**config.mk**
```make
export PLATFORM = asap7
export DESIGN_NAME = multicycle_ctrl
export DESIGN_NICKNAME = d
export VERILOG_FILES = /design/src/rtl/multicycle_ctrl.sv
export SDC_FILE = /design/constraint.sdc
export NUM_CORES = 1
export LEC_CHECK = 0
export BUFFER_PORTS_ARGS = -buffer_cell BUFx4_ASAP7_75t_R
export CORE_ASPECT_RATIO = 1.75
export CORE_MARGIN = 2
export CORE_UTILIZATION = 54
export CORNER = TC
export DETAILED_ROUTE_END_ITERATION = 7
export PLACE_DENSITY = 0.81
export SYNTH_ARGS = -nofsm -noshare
export SYNTH_HDL_FRONTEND = slang
export SYNTH_SLANG_ARGS = --single-unit
export TNS_END_PERCENT = 5
```
**constraint.sdc**
```tcl
# times in ps, capacitances in fF
create_clock -name Clock -period 375 [get_ports Clock]
set_input_delay 75 -clock Clock [delete_from_list [all_inputs] [get_ports Clock]]
set_output_delay 75 -clock Clock [all_outputs]
set_load 1 [all_outputs]
```
**src/rtl/multicycle_ctrl.sv**
```systemverilog
// Multicycle CPU control unit: FETCH/DECODE/EXEC/MEMACC/WBACK FSM with a
// sticky illegal-opcode trap and a wrapping retired-instruction counter.
module multicycle_ctrl #(
  parameter int OPW    = 4,
  parameter int ALUOPW = 2,
  parameter int CNTW   = 16
) (
  input  logic              Clock,
  input  logic              ResetN,
  input  logic [OPW-1:0]    OPCODE,
  input  logic              MemReady,
  input  logic              Zero,
  output logic              PCWrite,
  output logic              IRWrite,
  output logic              IorD,
  output logic              RegDst,
  output logic              Branch,
  output logic              MemRead,
  output logic              MemWrite,
  output logic              MemToReg,
  output logic              AluSrc,
  output logic              RegWrite,
  output logic [ALUOPW-1:0] AluOp,
  output logic              IllegalOp,
  output logic [2:0]        State,
  output logic [CNTW-1:0]   Retired
);

  typedef enum logic [2:0] {
    FETCH  = 3'd0,
    DECODE = 3'd1,
    EXEC   = 3'd2,
    MEMACC = 3'd3,
    WBACK  = 3'd4,
    TRAP   = 3'd5
  } stateT;

  localparam logic [OPW-1:0] OP_R    = OPW'(4'b0110);
  localparam logic [OPW-1:0] OP_LS   = OPW'(4'b0010);
  localparam logic [OPW-1:0] OP_SS   = OPW'(4'b0011);
  localparam logic [OPW-1:0] OP_BEQ  = OPW'(4'b0100);
  localparam logic [OPW-1:0] OP_ADDI = OPW'(4'b0001);

  stateT          state;
  stateT          nextState;
  logic [OPW-1:0] opReg;
  logic [1:0]     aluOpCls;
  logic           retire;
  logic           opLegal;

  // Full-width compare: any set bit above the 4-bit code makes the opcode illegal.
  assign opLegal = (OPCODE == OP_R) || (OPCODE == OP_LS) || (OPCODE == OP_SS) ||
                   (OPCODE == OP_BEQ) || (OPCODE == OP_ADDI);

  assign State = state;

  // NOTE: every signal driven here gets a default first, so no path can infer a latch.
  always_comb begin
    nextState = state;
    PCWrite   = 1'b0;
    IRWrite   = 1'b0;
    IorD      = 1'b0;
    RegDst    = 1'b0;
    Branch    = 1'b0;
    MemRead   = 1'b0;
    MemWrite  = 1'b0;
    MemToReg  = 1'b0;
    AluSrc    = 1'b0;
    RegWrite  = 1'b0;
    aluOpCls  = 2'b00;
    retire    = 1'b0;

    case (state)
      FETCH: begin
        MemRead = 1'b1;
        AluSrc  = 1'b1;
        if (MemReady) begin
          IRWrite   = 1'b1;
          PCWrite   = 1'b1;
          nextState = DECODE;
        end
      end

      DECODE: nextState = opLegal ? EXEC : TRAP;

      EXEC: begin
        case (opReg)
          OP_R: begin
            aluOpCls  = 2'b10;
            nextState = WBACK;
          end
          OP_ADDI: begin
            AluSrc    = 1'b1;
            nextState = WBACK;
          end
          OP_LS, OP_SS: begin
            AluSrc    = 1'b1;
            nextState = MEMACC;
          end
          OP_BEQ: begin
            aluOpCls  = 2'b01;
            Branch    = 1'b1;
            PCWrite   = Zero;
            retire    = 1'b1;
            nextState = FETCH;
          end
          default: nextState = TRAP;
        endcase
      end

      MEMACC: begin
        IorD     = 1'b1;
        AluSrc   = 1'b1;
        MemRead  = (opReg == OP_LS);
        MemWrite = (opReg == OP_SS);
        if (MemReady) begin
          retire    = (opReg == OP_SS);
          nextState = (opReg == OP_LS) ? WBACK : FETCH;
        end
      end

      WBACK: begin
        RegWrite  = 1'b1;
        RegDst    = (opReg == OP_R);
        MemToReg  = (opReg == OP_LS);
        retire    = 1'b1;
        nextState = FETCH;
      end

      TRAP: nextState = TRAP;

      default: nextState = FETCH;
    endcase

    AluOp      = '0;
    AluOp[1:0] = aluOpCls;
  end

  // NOTE: sequential state uses non-blocking assignments so all registers update together.
  always_ff @(posedge Clock or negedge ResetN) begin
    if (!ResetN) begin
      state     <= FETCH;
      opReg     <= '0;
      IllegalOp <= 1'b0;
      Retired   <= '0;
    end else begin
      state <= nextState;
      if (state == DECODE) begin
        opReg <= OPCODE;
        if (!opLegal) IllegalOp <= 1'b1;
      end
      if (retire) Retired <= Retired + 1'b1;
    end
  end

endmodule

```
==> results by stage, run 1 <==
Global route:
- Across every metal layer, demand over resource in global routing totals under 10%.
- The first global-routing pass estimated 757 um of wire.
- The via count of the first global-routing pass is around 1,500.
- Entering global routing, the biggest net connects 25 pins.
- The total global routing overflow is 0.

Timing:
- The final setup violation count is 0.
- The time the final worst path needs with I/O delays and setup is 355 ps.
- The number of endpoints with negative hold slack in the final report is 0.
- Setup repair after global routing left no endpoint under its margin.
- The clock skew after layout is 5.20 ps.
- The period utilization is between 90% and 100%.
- On the final layout, the worst hold slack is between 20 and 25 ps.
- The fmax is about 2800 MHz.
- For the pin with the worst max-slew slack, the measured transition is 113 ps.
- Adding up every negative setup slack in the final design gives 0 ps.
- Measured against its own limit, the worst slew margin works out to 64.7%.
- The final-report max-slew violation count is 0.

Drt:
- The number of DRC markers in iteration 0 is 30.
- The count of nets left with antenna violations once routing finished came out at 0.
- Detailed routing placed a total of 260 um of wire on M3.
- After detailed routing, the number of vias per cell comes to between 5 and 6.
- The number of detailed-route iterations in the first pass is 2.
- The routed wirelength normalized by instance count is 1.74 um.
- In the detailed route, the total length drawn on M4 is around 66 um.
- The M2 routed wirelength after detailed routing is 132 um.
- The remaining design rule violation count is 0.
- The final wirelength is 474 um.
- The total number of vias is roughly 1,600.

CTS:
- The count of H-tree levels built during CTS is 1.
- TritonCTS built the clock tree.
- The clock transition at the registers of the reported paths is 41 ps.
- The clock net in this run drives a total of 24 sinks.
- The clock network latency to the later pin of the worst-skew pair is between 40 and 50 ps.
- TritonCTS created 3 clock buffers.
- The clock root buffer master is BUFx2_ASAP7_75t_R.
- The number of hold buffers added after CTS was 0.
- The maximum buffer depth of the clock tree is 2.

Logic synthesis:
- For this run, the number of Yosys warnings is 1.
- In this run, synthesis produced a sequential element count of 24.
- The gate count after technology mapping is 150.
- After synthesis, the cell types taking the most area are DFFASRHQNx1_ASAP7_75t_R 43%, AO21x1_ASAP7_75t_R 7.9%, XNOR2x2_ASAP7_75t_R 6.8%.
- Ranked by instance count, the synthesized netlist is headed by 24 x DFFASRHQNx1_ASAP7_75t_R, 23 x INVx1_ASAP7_75t_R, 19 x AO21x1_ASAP7_75t_R.
- The most numerous cell in the Yosys netlist is DFFASRHQNx1_ASAP7_75t_R.
- The proportion of register bits with asynchronous set or reset after synthesis is 100%.
- The commonest register cell after synthesis is DFFASRHQNx1_ASAP7_75t_R.
- The synthesized netlist contains 27 unique library cells.
- Summing every instance area after synthesis gives 21.2 um^2.
- The share of synthesized area occupied by flip-flops and latches is between 40% and 50%.
- The area fraction of the dominant cell type after synthesis is 43.0%.
- The cell accounting for the most synthesized area is DFFASRHQNx1_ASAP7_75t_R.
- The synthesized area divided by synthesized cell count is 0.141 um^2.

Layout:
- The fraction of final layout cells sized beyond drive strength 1 is 32.5%.
- The number of antenna cells inserted is 0.
- The number of nets in the layout is ~220.
- The area growth from synthesis to layout is 31.9%.

Pwr:
- The leakage component of the power is 26.9 nW.
- The power density relative to cell area is 3670 nW/um^2.
- The worst-case IR drop observed on VDD is around 1600 uV.

Floorplan:
- The core region is 37.6 um^2.
- The floorplan step defined a die boundary enclosing roughly 110 um^2.
- The number of primary I/O pins is 40.
- The row count is 30.
- Measured along the x axis, the die boundary spans 8.73 um.
- The die is about 12 um tall.
- The effective utilization at floorplan is 56.2%.

Setup path:
- The kind of launch point of the worst setup path is a register.
- In this run the worst path has a maximum fanout of 4.
- The worst reg2reg path depth is 5.
- The critical path in this run is classified as register to primary output.
- STA classifies the critical path endpoint as a primary output.
- STA puts the critical path data required time at 300 ps.
- The arrival time of data at the critical path endpoint is roughly 280 ps.

Place:
- The global placement routability congestion is between 0.5 and 0.6.
- Summed over all nets, the half-perimeter wirelength after detailed placement is slightly below 400 um.
- In this run the tool buffered the top-level ports with 39 buffer cells.

Outcome:
- The flow ran to the end, and the final reports show no timing, DRC or antenna violations.

Min path:
- The path class of the tightest hold or removal check is input port to asynchronous set/reset pin.

Run:
- The tool flagged a number of max-cap violations equal to 0.
==> sequential cells by signal (all words and copies together), names as in the netlist <==
| register | count |
|---|---|
| opReg | 4 |
| Retired | 16 |
| IllegalOp | 1 |
| State | 3 |
==> critical path: stages (launching register included) <==
cell,delay (ps)
DFFASRHQNx1_ASAP7_75t_R,82
NAND2x1_ASAP7_75t_R,32
NOR2x1_ASAP7_75t_R,25
OR4x1_ASAP7_75t_R,44
AND3x1_ASAP7_75t_R,20
BUFx4_ASAP7_75t_R,26
==> final cells by class <==
class	count	area, um^2
fill	218	9.71
clock buffer	4	0.394
multi-input combinational	95	10.4
tap	60	1.75
sequential	24	9.10
inverter	24	1.08
tie	24	1.05
timing repair buffer	41	4.16
==> per-stage QoR <==
stage / util (%) / total power, mW / cells / setup slack [ps] / area (um^2)
3_3_place_gp: 72.9 / 0.0649 / 267 / 73.0 / 27.4
4_1_cts: 74.0 / 0.103 / 271 / 7.69 / 27.8
5_1_grt: 74.2 / 0.106 / 272 / 11.2 / 27.9
6_report: 74.2 / 0.103 / 272 / 19.5 / 27.9
2_1_floorplan: - / 0.0610 / 173 / 88.0 / 22.2
3_5_place_dp: 72.9 / 0.0650 / 267 / 66.6 / 27.4
==> report_power, final <==
group          switching, mW  internal, mW
clock network         0.0224        0.0172
registers                  0        0.0559
logic                0.00467       0.00223
total                 0.0271        0.0754
==> repair_timing <==
action,in CTS,in global routing
setup buffers,0,1
resized for setup,0,0
setup endpoints to repair,0,1
==> kinds of logic (layout without fill, tap and decap cells) <==
| logic type | Yosys count | after routing | share of synthesized area [%] |
|---|---|---|---|
| flip-flops | 24 | 24 | 43.0 |
| AO/OA/AOI/OAI | 32 | 32 | 16.3 |
| XOR/XNOR | 16 | 16 | 12.6 |
| other | 1 | 24 | 0.207 |
| buffers and inverters | 30 | 69 | 7.72 |
| AND/OR/NAND/NOR | 47 | 47 | 20.1 |
==> cells in the final DEF, fill, tap and decap left out, drive strengths merged, types with 2 or more instances in the layout <==
master	count
INV	24
DFFASRHQN	24
AOI21	3
AND3	12
XNOR2	16
OR2	5
AO21	19
TIEHI	24
AOI211	3
BUF	45
NOR2	4
AND2	6
OR3	7
NAND2	5
OR5	2
OR4	5
OAI21	2
==> per-layer routing <==
layer	GRT usage, %	part of all wire, %	vias to the layer above
M3	11.9	55	110
M7	0	0	-
M6	0	0	0
M4	3.47	14	23
M5	1.43	3.2	0
M2	9.05	28	881
M1	-	-	584
==> final timing paths <==
check                                from           to  slack, ps
worst max-delay path             opReg[3]       AluSrc         20
worst min-delay path               ResetN  Retired[13]         25
worst max register to register   State[2]   Retired[0]         55
worst min register to register  IllegalOp    IllegalOp         56
max in group asynchronous          ResetN     State[2]        324
min in group Clock              OPCODE[3]     opReg[3]         46
No activity file was read; power rests on OpenSTA's default activity.
==> run 2: changes to the inputs <==
ABC_AREA = 1   (was unset)
CORE_UTILIZATION = 56   (was 54)
PLACE_DENSITY = 0.82   (was 0.81)
==> results by stage, run 2 <==
Logic synthesis:
- Counting instances in the post-synthesis netlist gives the leading cell types as 28 x NAND2x1_ASAP7_75t_R, 27 x NOR2x1_ASAP7_75t_R, 26 x INVx1_ASAP7_75t_R.
- In the post-synthesis netlist, the biggest area contributors are DFFASRHQNx1_ASAP7_75t_R 34%, NAND2x1_ASAP7_75t_R 9.3%, NOR2x1_ASAP7_75t_R 9.0%.
- The count of distinct cell types in the synthesized netlist is 25 (-7.4%).
- For this run, the leading register cell type out of synthesis is DFFASRHQNx1_ASAP7_75t_R.
- The most numerous cell in the Yosys netlist is NAND2x1_ASAP7_75t_R.
- The post-synthesis instance area is 26.4 um^2 (+25%).
- The share of synthesized area occupied by flip-flops and latches was 34.5% (-8.5 points).
- The number of synthesized register bits is 24 (unchanged).
- The area fraction of the dominant cell type after synthesis was 34.5% (-8.5 points).
- The synthesized area divided by synthesized cell count is 0.131 um^2 (-7.4%).
- Of all cell types, the one taking the most synthesized area is DFFASRHQNx1_ASAP7_75t_R.
- The proportion of register bits with asynchronous set or reset after synthesis is 100% (unchanged).
- The warning count from the yosys run is 1 (unchanged).
- The gate count after technology mapping is 202 (+35%).

Drt:
- The total number of vias came to 1,831 (+15%).
- The post-detailed-route via-to-cell ratio is 5.50 (-6.4%).
- The routed wirelength normalized by instance count was 1.52 um (-13%).
- The number of detailed-route iterations in the first pass is 2 (unchanged).
- The final wirelength is 506 um (+6.8%).
- The number of DRC markers in iteration 0 is 50 (+67%).
- The final antenna-violating net count was 0 (unchanged).
- The remaining design rule violation count is 0 (unchanged).

Place:
- The number of port buffers is 39 (unchanged).
- The HPWL after detailed placement was 419 um (+7.2%).
- The global placement routability congestion was 0.571 (-2.8%).
- The worst setup slack after placement is 56.8 ps (-9.72 ps).

CTS:
- The count of H-tree levels built during CTS was 1 (unchanged).
- The clock network latency to the later pin of the worst-skew pair is 49 ps (about the same).
- The number of clock buffers inserted by TritonCTS is 3 (unchanged).
- TritonCTS built the clock tree.
- The clock sink count was 24 (unchanged).
- The number of hold buffers added after cts is 0 (unchanged).
- The clock root buffer master is BUFx2_ASAP7_75t_R.
- The maximum buffer depth of the clock tree is 2 (unchanged).
- The clock transition at the registers of the reported paths came to 41 ps (about the same).

Setup path:
- The gate family responsible for the most delay along the worst path is simple AND/OR/NAND/NOR gates.
- The highest cell delay on the worst timing path is 86 ps (+4 ps).
- Traced cell by cell, the critical path runs through INVx5, NOR2x2, NAND2x2, INVx1, AND3x1, OR3x1, BUFx4.
- The maximum fanout encountered on the critical timing path is 6 (+2).
- The worst reg2reg path depth was 6 (+1).
- For this design, the slowest cell found on the critical path is DFFASRHQNx1_ASAP7_75t_R.
- STA classifies the critical path endpoint as a primary output.
- The critical setup path kind is register to primary output.
- The buffering stage count on the worst path with inverters included is 3 (+2).
- The instance count on the critical path is 7 (+2).
- The arrival time of data at the critical path endpoint came to 288 ps (+7 ps).
- The kind of launch point of the worst setup path is a register.
- The data required time at the worst endpoint was 300 ps (about the same).

Timing:
- The clock skew after layout was 4.63 ps (-0.564 ps).
- The least setup slack across all paths after layout is 12.3 ps (-7.19 ps).
- The slew of the pin with the lowest slew margin is 150 ps (+37.1 ps).
- The number of endpoints with negative hold slack in the final report is 0 (unchanged).
- The time the final worst path needs with I/O delays and setup is 363 ps (+7.19 ps).
- The final-report max-slew violation count was 0 (unchanged).
- The relative max-transition margin is 53.1% (-12 points).
- The final setup violation count is 0 (unchanged).
- Setup repair after global routing left no endpoint under its margin.
- The aggregate negative setup slack came to 0 ps (unchanged).
- The fmax is 2760 MHz (-2.0%).
- The period utilization is 96.7% (+1.9 points).

Floorplan:
- The horizontal die dimension is 9.19 um (+5.2%).
- The area of the core is 45.7 um^2 (+22%).
- The height of the chip is 13.1 um (+6.5%).
- The number of primary I/O pins is 40 (unchanged).
- The row count is 33 (+10%).
- The floorplan die area is 120 um^2 (+12%).
- The effective utilization at floorplan was 57.7% (+1.5 points).

Layout:
- The largest register by flop count is Retired.
- The sequential cell area in the final layout is 9.10 um^2 (unchanged).
- The fraction of final layout cells sized beyond drive strength 1 is 31.8% (-0.71 points).
- The most frequent standard cell in the layout excluding fill and tap cells is BUFx4_ASAP7_75t_R.
- The number of antenna cells inserted came to 0 (unchanged).
- The multi-input gate area in the final layout was 14.6 um^2 (+41%).
- The flip-flop count of the largest register after layout is 16 (unchanged).
- The area growth from synthesis to layout is 26.0%.
- The filler cell count in the final layout is 252 (+16%).
- The number of nets in the layout is 276 (+25%).
- The library cells used most frequently in the layout, excluding fill and tap cells, are 39 x BUFx4_ASAP7_75t_R, 28 x NAND2x1_ASAP7_75t_R, 27 x NOR2x1_ASAP7_75t_R, 26 x INVx1_ASAP7_75t_R.

Min path:
- The type of the tightest min-delay check is input port to asynchronous set/reset pin.

Pwr:
- The worst vdd rail ir drop is 4620 uV (+180%).
- The power density relative to cell area is 11,000 nW/um^2 (+200%).
- The leakage component of the power is 27.0 nW (+0.11%).

Global route:
- The all-layer global routing usage was 5.19% (-0.15 points).
- The via count of the first global-routing pass is 1,793 (+19%).
- The pin count of the biggest net entering global routing was 25 (unchanged).
- The total global routing overflow is 0 (unchanged).
- The global-route wire length before repair is 824 um (+8.9%).

Run:
- The reported max-cap violation count is 0 (unchanged).

Outcome:
- The flow ran to the end, and the final reports show no timing, DRC or antenna violations.
-- run 2: cell count changes after synthesis, sizes merged, moves of 10 or more --
| cell | delta |
|---|---|
| NOR2 | +25 |
| XOR2 | +11 |
| AO21 | -12 |
| OAI21 | +14 |
| XNOR2 | -16 |
| NAND2 | +31 |
| INV | +10 |
-- run 2: cell families after synthesis --
| family | share of synthesized area, % |
|---|---|
| other cells | 0.166 |
| buf+inv | 10.1 |
| xor+xnor | 6.69 |
| simple gates | 34.4 |
| flops | 34.5 |
| compound gates | 14.1 |
-- run 2: layout make-up --
type	instances	share of cell area (%)
well taps	66	5.79
clock buffers	4	1.18
tie cells	24	3.16
repair buffers	45	13.6
multi-input cells	136	43.9
inverters	34	5.04
flip-flops and latches	24	27.4
-- run 2: worst paths after layout --
check                               start          end  slack, ps
worst min-delay path               ResetN   Retired[9]         25
worst max register to register   State[2]   Retired[9]         62
worst max-delay path             State[2]       AluSrc         12
worst min register to register  IllegalOp    IllegalOp         56
max in group asynchronous          ResetN  Retired[14]        324
min in group Clock              OPCODE[1]     opReg[1]         47
-- run 2: power by group --
part / total, mW / internal [mW] / switching, mW
registers: 0.108 / 0.0817 / 0.0263
logic: 0.217 / 0.0967 / 0.121
clock network: 0.0400 / 0.0172 / 0.0228
-- run 2: through the flow --
step	cell area, um^2	power (mW)	cells	hold slack, ps	util (%)
finish	33.2	0.365	333	25.3	72.7
global route	33.2	0.382	333	20.8	72.7
CTS	33.0	0.361	330	26.3	72.1
detailed placement	32.4	0.318	324	56.2	70.9
global placement	32.4	0.317	324	56.9	70.9
floorplan	27.4	0.279	225	53.8	-
-- run 2: per-layer routing --
layer | vias up | track usage, % | routed length [um]
M1 | 727 | - | -
M2 | 979 | 8.60 | 146
M4 | 27 | 1.61 | 40
M3 | 98 | 13.1 | 295
M5 | 0 | 1.44 | 23
M7 | - | 0 | 0
M6 | 0 | 0 | 0
-- run 2: timing repair --
item	4_1_cts	5_1_grt
gates resized for setup	0	1
setup buffers	2	3
setup endpoints to repair	1	3
pin swaps	0	1
